<file path="config.mk">
export PLATFORM = ihp-sg13g2
export DESIGN_NAME = multicycle_controller_flat
export DESIGN_NICKNAME = d
export VERILOG_FILES = /design/src/rtl/multicycle_controller_pkg.sv /design/src/rtl/multicycle_controller_if.sv /design/src/rtl/mem_wait_timer.sv /design/src/rtl/multicycle_controller.sv /design/src/flat_wrapper.sv
export SDC_FILE = /design/constraint.sdc
export NUM_CORES = 1
export LEC_CHECK = 0
export BUFFER_PORTS_ARGS = -buffer_cell sg13g2_buf_2
export CORE_ASPECT_RATIO = 1.1
export CORE_MARGIN = 24
export CORE_UTILIZATION = 39
export CTS_BUF_LIST = sg13g2_buf_16
export DETAILED_ROUTE_END_ITERATION = 10
export PLACE_DENSITY = 0.7
export SLEW_MARGIN = 20
export SYNTH_ARGS = -nofsm -noshare
export SYNTH_HDL_FRONTEND = slang
export SYNTH_SLANG_ARGS = --single-unit
</file>
<file path="constraint.sdc">
create_clock -name clk -period 2.7 [get_ports clk]
set_clock_uncertainty 0.05 [all_clocks]
set_input_delay 0.81 -clock clk [delete_from_list [all_inputs] [get_ports clk]]
set_output_delay 0.81 -clock clk [all_outputs]
set_load 0.03 [all_outputs]
</file>
<file path="src/rtl/multicycle_controller_pkg.sv">
// Shared types and encodings for the multicycle RISC-V control unit.
package multicycle_controller_pkg;

    localparam int unsigned OPC_W   = 7;
    localparam int unsigned STATE_W = 4;
    localparam int unsigned SEL_W   = 2;
    localparam int unsigned CNT_W   = 8;

    typedef enum logic [STATE_W-1:0] {
        S_FETCH    = 4'd0,
        S_DECODE   = 4'd1,
        S_MEMADR   = 4'd2,
        S_MEMREAD  = 4'd3,
        S_MEMWB    = 4'd4,
        S_MEMWRITE = 4'd5,
        S_EXECR    = 4'd6,
        S_ALUWB    = 4'd7,
        S_BEQ      = 4'd8,
        S_ERROR    = 4'd9
    } state_t;

    localparam logic [OPC_W-1:0] OP_LW    = 7'b0000011;
    localparam logic [OPC_W-1:0] OP_SW    = 7'b0100011;
    localparam logic [OPC_W-1:0] OP_RTYPE = 7'b0110011;
    localparam logic [OPC_W-1:0] OP_BEQ   = 7'b1100011;

    localparam logic [SEL_W-1:0] RES_ALUOUT    = 2'b00;
    localparam logic [SEL_W-1:0] RES_DATA      = 2'b01;
    localparam logic [SEL_W-1:0] RES_ALURESULT = 2'b10;

    localparam logic [SEL_W-1:0] SRCA_PC    = 2'b00;
    localparam logic [SEL_W-1:0] SRCA_OLDPC = 2'b01;
    localparam logic [SEL_W-1:0] SRCA_RS1   = 2'b10;

    localparam logic [SEL_W-1:0] SRCB_RS2  = 2'b00;
    localparam logic [SEL_W-1:0] SRCB_IMM  = 2'b01;
    localparam logic [SEL_W-1:0] SRCB_FOUR = 2'b10;

    localparam logic [SEL_W-1:0] ALUOP_ADD   = 2'b00;
    localparam logic [SEL_W-1:0] ALUOP_SUB   = 2'b01;
    localparam logic [SEL_W-1:0] ALUOP_FUNCT = 2'b10;

    localparam logic [SEL_W-1:0] IMM_I = 2'b00;
    localparam logic [SEL_W-1:0] IMM_S = 2'b01;
    localparam logic [SEL_W-1:0] IMM_B = 2'b10;

    // Immediate format selected purely from the opcode.
    function automatic logic [SEL_W-1:0] imm_sel(input logic [OPC_W-1:0] op);
        case (op)
            OP_SW:   return IMM_S;
            OP_BEQ:  return IMM_B;
            default: return IMM_I;
        endcase
    endfunction

endpackage

</file>
<file path="src/rtl/multicycle_controller_if.sv">
// Controller <-> datapath signal bundle.
interface multicycle_controller_if;

    logic [multicycle_controller_pkg::OPC_W-1:0]   opcode;
    logic                                          zero;
    logic                                          mem_ready;
    logic                                          mem_req;
    logic                                          pc_write;
    logic                                          ir_write;
    logic                                          reg_write;
    logic                                          mem_write;
    logic                                          adr_src;
    logic [multicycle_controller_pkg::SEL_W-1:0]   result_src;
    logic [multicycle_controller_pkg::SEL_W-1:0]   alu_src_a;
    logic [multicycle_controller_pkg::SEL_W-1:0]   alu_src_b;
    logic [multicycle_controller_pkg::SEL_W-1:0]   alu_op;
    logic [multicycle_controller_pkg::SEL_W-1:0]   imm_src;
    logic [multicycle_controller_pkg::STATE_W-1:0] state_o;
    logic                                          illegal_op;
    logic                                          timeout_err;

    modport master (
        input  opcode, zero, mem_ready,
        output mem_req, pc_write, ir_write, reg_write, mem_write, adr_src,
               result_src, alu_src_a, alu_src_b, alu_op, imm_src,
               state_o, illegal_op, timeout_err
    );

    modport slave (
        output opcode, zero, mem_ready,
        input  mem_req, pc_write, ir_write, reg_write, mem_write, adr_src,
               result_src, alu_src_a, alu_src_b, alu_op, imm_src,
               state_o, illegal_op, timeout_err
    );

endinterface

</file>
<file path="src/rtl/mem_wait_timer.sv">
// Counts consecutive stalled memory cycles and flags when the limit is hit.
module mem_wait_timer
    import multicycle_controller_pkg::*;
#(
    parameter int unsigned MEM_TIMEOUT = 15
) (
    input  logic clk,
    input  logic reset,
    input  logic clear_i,
    input  logic wait_i,
    output logic timeout_o
);

    logic [CNT_W-1:0] count_q, count_d;

    // Clear on any state change, otherwise count stalled cycles.
    always_comb begin
        count_d = count_q;
        if (clear_i) begin
            count_d = '0;
        end else if (wait_i) begin
            count_d = count_q + CNT_W'(1);
        end
    end

    // Counter register.
    always_ff @(posedge clk) begin
        if (reset) begin
            count_q <= '0;
        end else begin
            count_q <= count_d;
        end
    end

    // A ready arriving on the limit cycle suppresses the timeout.
    assign timeout_o = wait_i && (count_q == CNT_W'(MEM_TIMEOUT));

endmodule

</file>
<file path="src/rtl/multicycle_controller.sv">
// Moore control FSM for a multicycle RISC-V datapath with memory timeout.
module multicycle_controller
    import multicycle_controller_pkg::*;
#(
    parameter int unsigned MEM_TIMEOUT = 15
) (
    input  logic                   clk,
    input  logic                   reset,
    multicycle_controller_if.master bus
);

    state_t state_q, state_d;
    logic   wait_c;
    logic   clear_c;
    logic   timeout_c;

    assign wait_c  = ((state_q == S_FETCH) || (state_q == S_MEMREAD) ||
                      (state_q == S_MEMWRITE)) && !bus.mem_ready;
    assign clear_c = (state_d != state_q);

    mem_wait_timer #(
        .MEM_TIMEOUT (MEM_TIMEOUT)
    ) u_timer (
        .clk       (clk),
        .reset     (reset),
        .clear_i   (clear_c),
        .wait_i    (wait_c),
        .timeout_o (timeout_c)
    );

    // State register.
    always_ff @(posedge clk) begin
        if (reset) begin
            state_q <= S_FETCH;
        end else begin
            state_q <= state_d;
        end
    end

    // Next-state and Moore output decode.
    always_comb begin
        state_d         = state_q;
        bus.mem_req     = 1'b0;
        bus.pc_write    = 1'b0;
        bus.ir_write    = 1'b0;
        bus.reg_write   = 1'b0;
        bus.mem_write   = 1'b0;
        bus.adr_src     = 1'b0;
        bus.result_src  = RES_ALUOUT;
        bus.alu_src_a   = SRCA_PC;
        bus.alu_src_b   = SRCB_RS2;
        bus.alu_op      = ALUOP_ADD;
        bus.imm_src     = imm_sel(bus.opcode);
        bus.state_o     = state_q;
        bus.illegal_op  = 1'b0;
        bus.timeout_err = 1'b0;

        case (state_q)
            S_FETCH: begin
                bus.mem_req    = 1'b1;
                bus.ir_write   = bus.mem_ready;
                bus.pc_write   = bus.mem_ready;
                bus.alu_src_b  = SRCB_FOUR;
                bus.result_src = RES_ALURESULT;
                if (bus.mem_ready) begin
                    state_d = S_DECODE;
                end else if (timeout_c) begin
                    state_d = S_ERROR;
                end
            end
            S_DECODE: begin
                bus.alu_src_a = SRCA_OLDPC;
                bus.alu_src_b = SRCB_IMM;
                case (bus.opcode)
                    OP_LW, OP_SW: state_d = S_MEMADR;
                    OP_RTYPE:     state_d = S_EXECR;
                    OP_BEQ:       state_d = S_BEQ;
                    default: begin
                        bus.illegal_op = 1'b1;
                        state_d        = S_FETCH;
                    end
                endcase
            end
            S_MEMADR: begin
                bus.alu_src_a = SRCA_RS1;
                bus.alu_src_b = SRCB_IMM;
                if (bus.opcode == OP_LW) begin
                    state_d = S_MEMREAD;
                end else if (bus.opcode == OP_SW) begin
                    state_d = S_MEMWRITE;
                end else begin
                    state_d = S_FETCH;
                end
            end
            S_MEMREAD: begin
                bus.mem_req = 1'b1;
                bus.adr_src = 1'b1;
                if (bus.mem_ready) begin
                    state_d = S_MEMWB;
                end else if (timeout_c) begin
                    state_d = S_ERROR;
                end
            end
            S_MEMWB: begin
                bus.result_src = RES_DATA;
                bus.reg_write  = 1'b1;
                state_d        = S_FETCH;
            end
            S_MEMWRITE: begin
                bus.mem_req   = 1'b1;
                bus.adr_src   = 1'b1;
                bus.mem_write = 1'b1;
                if (bus.mem_ready) begin
                    state_d = S_FETCH;
                end else if (timeout_c) begin
                    state_d = S_ERROR;
                end
            end
            S_EXECR: begin
                bus.alu_src_a = SRCA_RS1;
                bus.alu_op    = ALUOP_FUNCT;
                state_d       = S_ALUWB;
            end
            S_ALUWB: begin
                bus.reg_write = 1'b1;
                state_d       = S_FETCH;
            end
            S_BEQ: begin
                bus.alu_src_a = SRCA_RS1;
                bus.alu_op    = ALUOP_SUB;
                bus.pc_write  = bus.zero;
                state_d       = S_FETCH;
            end
            S_ERROR: begin
                bus.timeout_err = 1'b1;
            end
            default: begin
                state_d = S_FETCH;
            end
        endcase
    end

endmodule

</file>
<file path="src/flat_wrapper.sv">
// flat-port wrapper written by rule: the top's interface ports become plain ports
module multicycle_controller_flat import multicycle_controller_pkg::*;
#(
    parameter int unsigned MEM_TIMEOUT = 15
)
  (clk, reset, bus_opcode, bus_zero, bus_mem_ready, bus_mem_req, bus_pc_write, bus_ir_write, bus_reg_write, bus_mem_write, bus_adr_src, bus_result_src, bus_alu_src_a, bus_alu_src_b, bus_alu_op, bus_imm_src, bus_state_o, bus_illegal_op, bus_timeout_err);
  multicycle_controller_if bus_i ();
  input  logic clk;
  input  logic reset;
  input wire logic [$bits(bus_i.opcode)-1:0] bus_opcode;
  input wire logic [$bits(bus_i.zero)-1:0] bus_zero;
  input wire logic [$bits(bus_i.mem_ready)-1:0] bus_mem_ready;
  output wire logic [$bits(bus_i.mem_req)-1:0] bus_mem_req;
  output wire logic [$bits(bus_i.pc_write)-1:0] bus_pc_write;
  output wire logic [$bits(bus_i.ir_write)-1:0] bus_ir_write;
  output wire logic [$bits(bus_i.reg_write)-1:0] bus_reg_write;
  output wire logic [$bits(bus_i.mem_write)-1:0] bus_mem_write;
  output wire logic [$bits(bus_i.adr_src)-1:0] bus_adr_src;
  output wire logic [$bits(bus_i.result_src)-1:0] bus_result_src;
  output wire logic [$bits(bus_i.alu_src_a)-1:0] bus_alu_src_a;
  output wire logic [$bits(bus_i.alu_src_b)-1:0] bus_alu_src_b;
  output wire logic [$bits(bus_i.alu_op)-1:0] bus_alu_op;
  output wire logic [$bits(bus_i.imm_src)-1:0] bus_imm_src;
  output wire logic [$bits(bus_i.state_o)-1:0] bus_state_o;
  output wire logic [$bits(bus_i.illegal_op)-1:0] bus_illegal_op;
  output wire logic [$bits(bus_i.timeout_err)-1:0] bus_timeout_err;
  assign bus_i.opcode = bus_opcode;
  assign bus_i.zero = bus_zero;
  assign bus_i.mem_ready = bus_mem_ready;
  assign bus_mem_req = bus_i.mem_req;
  assign bus_pc_write = bus_i.pc_write;
  assign bus_ir_write = bus_i.ir_write;
  assign bus_reg_write = bus_i.reg_write;
  assign bus_mem_write = bus_i.mem_write;
  assign bus_adr_src = bus_i.adr_src;
  assign bus_result_src = bus_i.result_src;
  assign bus_alu_src_a = bus_i.alu_src_a;
  assign bus_alu_src_b = bus_i.alu_src_b;
  assign bus_alu_op = bus_i.alu_op;
  assign bus_imm_src = bus_i.imm_src;
  assign bus_state_o = bus_i.state_o;
  assign bus_illegal_op = bus_i.illegal_op;
  assign bus_timeout_err = bus_i.timeout_err;
  multicycle_controller #(.MEM_TIMEOUT(MEM_TIMEOUT)) u_core (.clk(clk), .reset(reset), .bus(bus_i));
endmodule
</file>
==> results.json, run 1 <==
{
  "setup_viol": 0,
  "dp_worst_setup_slack_ns": 0.4029,
  "synth.most_common_cell": "nor2_1",
  "avgSynthCellArea_sq_um": 13.55,
  "wl_metal3_um": 2147,
  "metal2_length_um": 2189,
  "tritoncts": "built",
  "antenna_cells_inserted": 0,
  "pwr-share-clk_pct": 41.8,
  "p_sw_share_pct": 16.35,
  "area_delta_synth_final_pct": 19.64,
  "p_total_mw": 0.5058,
  "seq_area_frac_synth_pct": 28.93,
  "ys.flop_type": "dfrbpq_1",
  "cp.arrival_ns": 1.46,
  "ys_warn_count": 1,
  "grt_max_degree": 9,
  "worst-path-max-fanout": 5,
  "period_needed_ns": 2.322,
  "cts_max_level": 1,
  "hold_viol_final": 0,
  "row_count": 19,
  "post-cts-setup-buffers": 0,
  "initial_core_util_pct": 41.22,
  "final_antenna_net_count": 0,
  "grt_busiest_layer": "Metal2",
  "io_pins": 33,
  "holdCritPathClass": "reg2reg",
  "grt-ovfl-total": 0,
  "cp-end-kind": "primary output",
  "gp_congestion": 0.5646,
  "route.detailed.drc": 0,
  "p_seq_share_pct": 48.3,
  "wl_um": 4365,
  "p_leak_nw": 166.5,
  "power.density_nw_per_um2": 208.0,
  "fin_nets": 206,
  "vias": 1152,
  "netlist.area_leader.share_pct": 28.93,
  "path_clk_slew_ns": 0.02,
  "min_from": "u_core.u_timer.count_q[0]",
  "use_metal4_pct": 0,
  "clock_path_buffers": 2,
  "drv_fanout": 0,
  "reg2reg_from": "u_core.bus.state_o[3]",
  "p_sw_mw": 0.08271,
  "critPathKind": "in2out",
  "first_iter_violations": 105,
  "grtUsagemetal2_pct": 10.06,
  "grt_pass1_wl_um": 7135,
  "combPwrFrac_pct": 9.8,
  "fin_crit_sh_pct": 86.01,
  "ys_ff_latch": 12,
  "synth_cell_types": 33,
  "syn_area_sq_um": 2032,
  "status": "finished clean",
  "yosys-top-cells-area": "dfrbpq_1 29%, nor3_2 6.4%, nor2_1 6.1%, a21oi_1 5.8%, nand2_1 5.4%",
  "die_area_sq_um": 14450,
  "routedWlPerCell_um": 22.62,
  "layout.cells.non_filler": 193,
  "clock-sinks": 12,
  "ir_drop_v": 0.001044,
  "yosys.area.top_type": "dfrbpq_1",
  "dp.cells": 190,
  "final_util_pct": 49.32,
  "maxCapViolCount": 0,
  "layout-drive-gt1-share_pct": 24.35,
  "io_buffers": 32,
  "setup.worst_path.start": "bus_opcode[2]",
  "worstMarginPinSlew_ns": 0.6530,
  "clockRootBuffer": "buf_16",
  "metal4_length_um": 28,
  "internal_power_mw": 0.4229,
  "cts_hold_buf": 0,
  "critPathLaunchType": "primary input",
  "dp_hpwl_um": 3643,
  "rsz0062_at_grt": "false",
  "coreArea_sq_um": 4930,
  "tap_cells": 0,
  "first_pass_iters": 4,
  "setup_ws_ns": 0.3776,
  "yosys-top-cells-count": "17 x nor2_1, 15 x nand2_1, 13 x a21oi_1",
  "setup_tns_ns": 0,
  "cts_buffers": 3,
  "die_x_um": 116.8,
  "cts-resized-gates": 0,
  "via_per_inst": 5.969,
  "crit_required_ns": 1.84,
  "die_h_um": 123.7,
  "fmax_mhz": 430.6,
  "grt_usage_pct": 4.225,
  "insertion_delay_ns": 0.12,
  "max-slew-margin-rel_pct": 73.96,
  "grt_antenna_before_repair": 0,
  "syn-instance-count": 150,
  "grt_util_metal3_pct": 7.155,
  "finalMaxSlewViolations": 0,
  "grt_pass1_vias": 1185
}
## cells in the final DEF, fill, tap and decap left out
cell type / count
nor3_2: 8
buf_2: 32
or2_1: 4
a21oi_1: 13
nor4_2: 1
buf_1: 7
and2_1: 2
nand2b_1: 3
buf_16: 3
nor2b_1: 4
mux2_1: 1
inv_1: 11
a21o_2: 1
xnor2_1: 6
nand2_1: 15
nand2b_2: 1
or4_1: 4
nor2_1: 17
nand3b_1: 1
dfrbpq_1: 12
mux2_2: 1
and3_1: 1
a221oi_1: 2
a22oi_1: 3
nand4_1: 2
nor3_1: 8
o21ai_1: 6
tiehi: 12
a21o_1: 2
xor2_1: 4
or3_1: 1
nor4_1: 5
## power by group through the flow
| stage | clock network (mW) | registers (mW) | logic, mW |
|---|---|---|---|
| detailed placement | 0 | 0.246 | 0.0494 |
| global route | 0.222 | 0.245 | 0.0548 |
| floorplan | 0 | 0.247 | 0.0349 |
| CTS | 0.215 | 0.244 | 0.0496 |
| finish | 0.212 | 0.244 | 0.0497 |
| global placement | 0 | 0.246 | 0.0484 |
## per-layer routing
layer | share of wire, % | up-vias
Metal3 | 49 | 15
Metal4 | 0.64 | 0
Metal2 | 50 | 540
Metal1 | - | 597
Metal5 | 0 | -
## kinds of logic after synthesis
group                  count (synthesis)  share of synthesized area, %
buffers and inverters                 21                         10.71
multiplexers                           2                         1.875
AO/OA/AOI/OAI                         27                         13.48
AND/OR/NAND/NOR                       77                         37.50
XOR/XNOR                              10                         7.143
flip-flops                            12                         28.93
other                                  1                        0.3572
## state kept, by name, summed over array words and instances (netlist names)
signal                  cells
u_core.bus.state_o          4
u_core.u_timer.count_q      8
## critical path: stages
cell and delay (ns):
buf_2 0.06, or2_1 0.15, nor4_1 0.25, buf_2 0.19
## final timing paths
check	endpoint	slack [ns]	depth (start not counted)
max reg2reg	u_core.u_timer.count_q[0]	0.84	7
max	bus_imm_src[0]	0.38	4
min	u_core.u_timer.count_q[0]	0.29	2
min reg2reg	u_core.u_timer.count_q[0]	0.29	2
## area by class of cell
type | count | area (sq um)
clock buffers | 3 | 136.1
inverters | 11 | 59.88
flip-flops and latches | 12 | 587.9
tie cells | 12 | 87.09
repair buffers | 39 | 341.1
fillers | 298 | 2498
multi-input cells | 116 | 1219
## stage by stage
step | hold WS, ns | area, sq um
finish | 0.2876 | 2431
global route | 0.3101 | 2431
CTS | 0.2930 | 2431
detailed placement | 0.2778 | 2295
global placement | 0.2802 | 2295
floorplan | 0.2676 | 2112
(Power assumes the default switching activity.)
==> run 2: changes to the inputs <==
--- a/config.mk
+++ b/config.mk
@@ -9,8 +9,9 @@
 export CORE_ASPECT_RATIO = 1.1
 export CORE_MARGIN = 24
 export CORE_UTILIZATION = 39
-export CTS_BUF_LIST = sg13g2_buf_16
+export CTS_BUF_LIST = sg13g2_buf_8 sg13g2_buf_16
 export DETAILED_ROUTE_END_ITERATION = 10
+export GPL_TIMING_DRIVEN = 1
 export PLACE_DENSITY = 0.7
 export SLEW_MARGIN = 20
 export SYNTH_ARGS = -nofsm -noshare
==> run 2 against run 1 <==
Effect of this change:
- critical path depth unchanged
- maximum frequency about the same
- register-to-register slack about the same
- global-route usage about the same
- clock power down 42%
- largest power group unchanged
- via count down 1.3%
- flip-flop and latch count unchanged
- cell area down 2.7%
- first-iteration DRC count down 13%
- largest cell class unchanged
- combinational power about the same
- critical path type unchanged
- routed wire length about the same
==> results.json, run 2 (synthesis gave the netlist of run 1 again) <==
{
  "status": "finished clean",
  "antenna_cells_inserted": 0,
  "cts_max_level": 1,
  "power.density_nw_per_um2": 176.3,
  "post-cts-setup-buffers": 0,
  "insertion_delay_ns": 0.13,
  "tap_cells": 0,
  "coreArea_sq_um": 4930,
  "cp-end-kind": "primary output",
  "reg2reg_from": "u_core.bus.state_o[3]",
  "hold_ws_ns": 0.2868,
  "crit_family": "simple AND/OR/NAND/NOR gates",
  "initial_core_util_pct": 41.22,
  "setup_tns_ns": 0,
  "area_delta_synth_final_pct": 16.43,
  "slowest_delay_ns": 0.25,
  "fin_crit_sh_pct": 86.04,
  "grtUsagemetal2_pct": 9.994,
  "grt_usage_pct": 4.190,
  "holdPathEnd": "u_core.u_timer.count_q[0]",
  "dp_hpwl_um": 3643,
  "maxCapViolCount": 0,
  "io_buffers": 32,
  "largest_register_ffs": 8,
  "max-slew-margin-rel_pct": 73.24,
  "io_pins": 33,
  "holdCritPathClass": "reg2reg",
  "critPathLaunchType": "primary input",
  "clock_path_buffers": 2,
  "drv_fanout": 0,
  "final_antenna_net_count": 0,
  "crit_path_cell_trace": "buf_2 -> or2_1 -> nor4_1 -> buf_2",
  "worstMarginPinSlew_ns": 0.6709,
  "period_needed_ns": 2.323,
  "setup_viol": 0,
  "mostFrequentLayoutCell": "buf_2",
  "grt_util_metal3_pct": 7.082,
  "whs_path_depth": 2,
  "first_pass_iters": 4,
  "grt-ovfl-total": 0,
  "r2r_end": "u_core.u_timer.count_q[5]",
  "setup_ws_ns": 0.3769,
  "grt_busiest_layer": "Metal2",
  "fin_nets": 206,
  "cp.arrival_ns": 1.46,
  "routedWlPerCell_um": 22.63,
  "final_cell_mix": "32 x buf_2, 17 x nor2_1, 15 x nand2_1",
  "crit_required_ns": 1.84,
  "row_count": 19,
  "path_clk_slew_ns": 0.03,
  "wl_um": 4368,
  "fmax_mhz": 430.5,
  "grt_antenna_before_repair": 0,
  "ir_drop_v": 0.0009537,
  "gp_congestion": 0.5646,
  "crit_top_cell": "buf_2",
  "route.detailed.drc": 0,
  "critPathKind": "in2out",
  "via_per_inst": 5.891,
  "dp_worst_setup_slack_ns": 0.4029,
  "grt_pass1_vias": 1174,
  "hold_viol_final": 0,
  "cts_hold_buf": 0,
  "grt_pass1_wl_um": 7077,
  "die_area_sq_um": 14450,
  "rrSetupSlack_ns": 0.83,
  "ff2ff_path_depth": 7,
  "die_x_um": 116.8,
  "first_iter_violations": 91,
  "use_metal4_pct": 0,
  "largest-register": "u_core.u_timer.count_q",
  "clock-sinks": 12,
  "rsz0062_at_grt": "false",
  "tritoncts": "built",
  "cpMaxStageDelayCell": "nor4_1",
  "clockRootBuffer": "buf_8",
  "grt_max_degree": 9,
  "die_h_um": 123.7,
  "vias": 1137,
  "finalMaxSlewViolations": 0,
  "cts-resized-gates": 0,
  "p_leak_nw": 168.4,
  "worst-path-max-fanout": 5,
  "path_buf_inv": 2,
  "cts_buffers": 3,
  "min_from": "u_core.u_timer.count_q[0]",
  "layout-drive-gt1-share_pct": 24.35
}
## run 2: worst register-to-register path: cells and delay by family, from the launching register on
| family | cells | stage delay, ns |
|---|---|---|
| buffers and inverters | 2 | 0.29 |
| AO/OA/AOI/OAI | 2 | 0.23 |
| flip-flops | 1 | 0.22 |
| AND/OR/NAND/NOR | 3 | 0.93 |
## run 2: how the worst max path moves through the flow
| stage | from | end | slack [ns] | cells after the start |
|---|---|---|---|---|
| final | bus_opcode[2] | bus_imm_src[1] | 0.38 | 4 |
| after global routing | bus_opcode[4] | bus_imm_src[1] | 0.34 | 4 |
| after CTS | bus_opcode[2] | bus_imm_src[1] | 0.40 | 4 |
| after detailed placement | bus_mem_ready | u_core.u_timer.count_q[7] | 0.40 | 6 |
| after global placement | bus_mem_ready | u_core.u_timer.count_q[7] | 0.42 | 6 |
| after floorplan | bus_opcode[2] | bus_imm_src[1] | 0.38 | 2 |
## run 2: per-layer routing
metal	up-vias	part of all wire [%]	routed length [um]
Metal5	-	0	0
Metal4	0	0.89	39
Metal3	16	49	2137
Metal2	524	50	2191
Metal1	597	-	-
## run 2: report_power, final
part | internal, mW | total, mW | switching [mW]
Sequential | 0.243 | 0.244 | 0.000912
Clock | 0.0818 | 0.123 | 0.0412
Combinational | 0.0179 | 0.0498 | 0.0319
## run 2: per-stage QoR
step / total power [mW] / cell area (sq um) / instances / util, %
floorplan: 0.2817 / 2112 / 161 / -
global placement: 0.2945 / 2295 / 190 / 46.56
detailed placement: 0.2955 / 2295 / 190 / 46.56
CTS: 0.4193 / 2366 / 193 / 47.99
global route: 0.4316 / 2366 / 193 / 47.99
finish: 0.4170 / 2366 / 193 / 47.99
## run 2: final cells by class
cell class              count  area, sq um
repair buffers             39        341.1
flip-flops and latches     12        587.9
fillers                   303         2564
tie cells                  12        87.09
inverters                  11        59.88
clock buffers               3        70.76
multi-input cells         116         1219
==> run 3: changes to the inputs <==
--- a/config.mk
+++ b/config.mk
@@ -12,8 +12,9 @@
 export CTS_BUF_LIST = sg13g2_buf_8 sg13g2_buf_16
 export DETAILED_ROUTE_END_ITERATION = 10
 export GPL_TIMING_DRIVEN = 1
-export PLACE_DENSITY = 0.7
+export PLACE_DENSITY = 0.71
 export SLEW_MARGIN = 20
 export SYNTH_ARGS = -nofsm -noshare
 export SYNTH_HDL_FRONTEND = slang
+export SYNTH_HIERARCHICAL = 1
 export SYNTH_SLANG_ARGS = --single-unit
==> run 3 against run 2 <==
Effect of this change:
- clock power about the same
- via count down 4.4%
- global-route usage increased by 0.16 points
- largest cell class unchanged
==> results.json, run 3 <==
{
  "tap_cells": 0,
  "yosys.area.top_type": "dfrbpq_1",
  "insertion_delay_ns": 0.12,
  "power.density_nw_per_um2": 185.7,
  "clockRootBuffer": "buf_8",
  "wl_metal3_um": 1953,
  "worstMarginPinSlew_ns": 0.3377,
  "vias": 1087,
  "cpMaxStageDelayCell": "nor4_1",
  "cp.arrival_ns": 1.54,
  "metal2_length_um": 1935,
  "ir_drop_v": 0.005092,
  "rrSetupSlack_ns": 0.38,
  "path_buf_inv": 2,
  "setup.worst_path.start": "bus_opcode[6]",
  "max-slew-margin-rel_pct": 86.53,
  "io_buffers": 32,
  "synth.most_common_cell": "nor2_1",
  "worst-path-max-fanout": 4,
  "first_iter_violations": 137,
  "rsz0062_at_grt": "false",
  "cts_max_level": 1,
  "critPathLaunchType": "primary input",
  "avgSynthCellArea_sq_um": 13.02,
  "finalMaxSlewViolations": 0,
  "io_pins": 33,
  "dp_hpwl_um": 3523,
  "p_leak_nw": 145.4,
  "cts_hold_buf": 0,
  "final_antenna_net_count": 0,
  "layout.cells.non_filler": 186,
  "clock-sinks": 12,
  "r2r_end": "u_core/u_timer/count_q[7]",
  "dp.cells": 183,
  "hold_viol_final": 0,
  "ff2ff_path_depth": 15,
  "initial_core_util_pct": 41.34,
  "antenna_cells_inserted": 0,
  "tritoncts": "built",
  "n_fill_cell": 277,
  "worstSetupPathDepth": 5,
  "setup_tns_ns": 0,
  "route.detailed.drc": 0,
  "final_area_sq_um": 2252,
  "layout-drive-gt1-share_pct": 20.97,
  "grt-ovfl-total": 0,
  "cts-resized-gates": 0,
  "largest_register_ffs": 8,
  "drv_fanout": 0,
  "syn-instance-count": 141,
  "area_delta_synth_final_pct": 22.63,
  "clock_path_buffers": 2,
  "routedWlPerCell_um": 21.85,
  "critPathKind": "in2out",
  "metal4_length_um": 175,
  "cts_buffers": 3,
  "dp_worst_setup_slack_ns": 0.2317,
  "largest-register": "u_core/u_timer/count_q",
  "ys.flop_type": "dfrbpq_1",
  "row_count": 18,
  "grt_pass1_vias": 1073,
  "grt_antenna_before_repair": 0,
  "maxCapViolCount": 0,
  "mostFrequentLayoutCell": "buf_2",
  "die_area_sq_um": 13610,
  "coreArea_sq_um": 4442,
  "final_cell_mix": "32 x buf_2, 19 x nor2_1, 12 x nand2_1, 12 x dfrbpq_1, 12 x tiehi",
  "crit_path_cell_trace": "buf_2 -> nand2b_1 -> nor4_1 -> nor2b_1 -> buf_2",
  "ys_ff_latch": 12,
  "first_pass_iters": 4,
  "wl_um": 4064,
  "ys_warn_count": 5,
  "reg2reg_from": "u_core/bus.state_o[0]",
  "via_per_inst": 5.844,
  "path_clk_slew_ns": 0.03,
  "fin_nets": 199,
  "seq_area_frac_synth_pct": 32.02,
  "yosys-top-cells-count": "19 x nor2_1, 12 x dfrbpq_1, 12 x nand2_1",
  "fin_crit_sh_pct": 88.96,
  "cp-end-kind": "primary output",
  "crit_top_cell": "buf_2",
  "post-cts-setup-buffers": 0,
  "crit_path_end": "bus_imm_src[0]",
  "netlist.area_leader.share_pct": 32.02,
  "syn_area_sq_um": 1836,
  "setup_viol": 0,
  "grt_usage_pct": 4.348,
  "die_h_um": 120.0,
  "status": "finished clean",
  "slowest_delay_ns": 0.27,
  "die_x_um": 113.4,
  "crit_required_ns": 1.84,
  "period_needed_ns": 2.402,
  "gp_congestion": 0.5296,
  "crit_family": "simple AND/OR/NAND/NOR gates",
  "placed_area_sq_um": 2181,
  "synth_cell_types": 29,
  "setup_ws_ns": 0.2981,
  "grt_pass1_wl_um": 6588,
  "grt_max_degree": 9,
  "holdCritPathClass": "reg2reg",
  "yosys-top-cells-area": "dfrbpq_1 32%, nor2_1 7.5%, a21oi_1 5.4%, nand2_1 4.7%, nor2b_1 4.4%",
  "fmax_mhz": 416.3
}
-- run 3: cell types whose count changed in the layout (fill, tap and decap cells not counted), sizes merged, moves of 4 or more --
cell / previous run / this run
inv: 11 / 5
nor2b: 4 / 10
nand3: 0 / 7
or4: 4 / 0
nor3: 16 / 5
xnor2: 6 / 2
nand2b: 4 / 8
and2: 2 / 7
-- run 3: area by class of cell --
| type | instances | area, sq um | area share, % |
|---|---|---|---|
| inverters | 5 | 27.22 | 1.209 |
| repair buffers | 40 | 348.4 | 15.47 |
| multi-input cells | 114 | 1130 | 50.20 |
| clock buffers | 3 | 70.76 | 3.143 |
| flip-flops and latches | 12 | 587.9 | 26.11 |
| tie cells | 12 | 87.09 | 3.868 |
-- run 3: worst min-delay path by stage --
| stage | slack [ns] | end | from | depth (start not counted) |
|---|---|---|---|---|
| 2_1_floorplan | 0.26 | u_core/u_timer/count_q[2] | u_core/u_timer/count_q[2] | 2 |
| 3_3_place_gp | 0.28 | u_core/u_timer/count_q[2] | u_core/u_timer/count_q[2] | 2 |
| 3_5_place_dp | 0.27 | u_core/u_timer/count_q[2] | u_core/u_timer/count_q[2] | 2 |
| 4_1_cts | 0.28 | u_core/u_timer/count_q[2] | u_core/u_timer/count_q[2] | 2 |
| 5_1_grt | 0.29 | u_core/u_timer/count_q[2] | u_core/u_timer/count_q[2] | 2 |
| 6_report | 0.29 | u_core/u_timer/count_q[2] | u_core/u_timer/count_q[2] | 2 |
-- run 3: routing by layer --
metal   global-route usage [%]  up-vias  share of wire (%)
Metal5                       0        -                  0
Metal4                  0.2103        0                4.3
Metal3                   6.641       31                 48
Metal2                   11.08      490                 48
Metal1                       -      566                  -
-- run 3: cells by family (layout without fill, tap and decap cells) --
logic type	count (synthesis)	count (layout)	share of synthesized area, %
other	2	12	0.7905
AOI/OAI and AO/OA	20	20	10.97
xor gates and xnor gates	5	5	3.953
and+or+nand+nor	85	85	42.69
muxes	4	4	3.953
buffers and inverters	13	48	5.633
DFF	12	12	32.02
-- run 3: tightest hold or removal path, stage by stage, from the launching register on --
cell and delay, ns:
dfrbpq_1 0.18, xor2_1 0.08, nor2_1 0.04
-- run 3: per-stage QoR --
stage	utilization, %	total power, mW	hold slack, ns
4_1_cts	50.69	0.4214	0.2847
2_1_floorplan	-	0.2785	0.2579
6_report	50.69	0.4181	0.2871
5_1_grt	50.69	0.4334	0.2902
3_3_place_gp	49.10	0.2960	0.2794
3_5_place_dp	49.10	0.2969	0.2724
-- run 3: where the power goes --
group          total [mW]  switching (mW)  internal, mW
logic              0.0504          0.0316        0.0188
clock network       0.123          0.0411        0.0818
registers           0.245         0.00150         0.243
total               0.418          0.0741         0.344
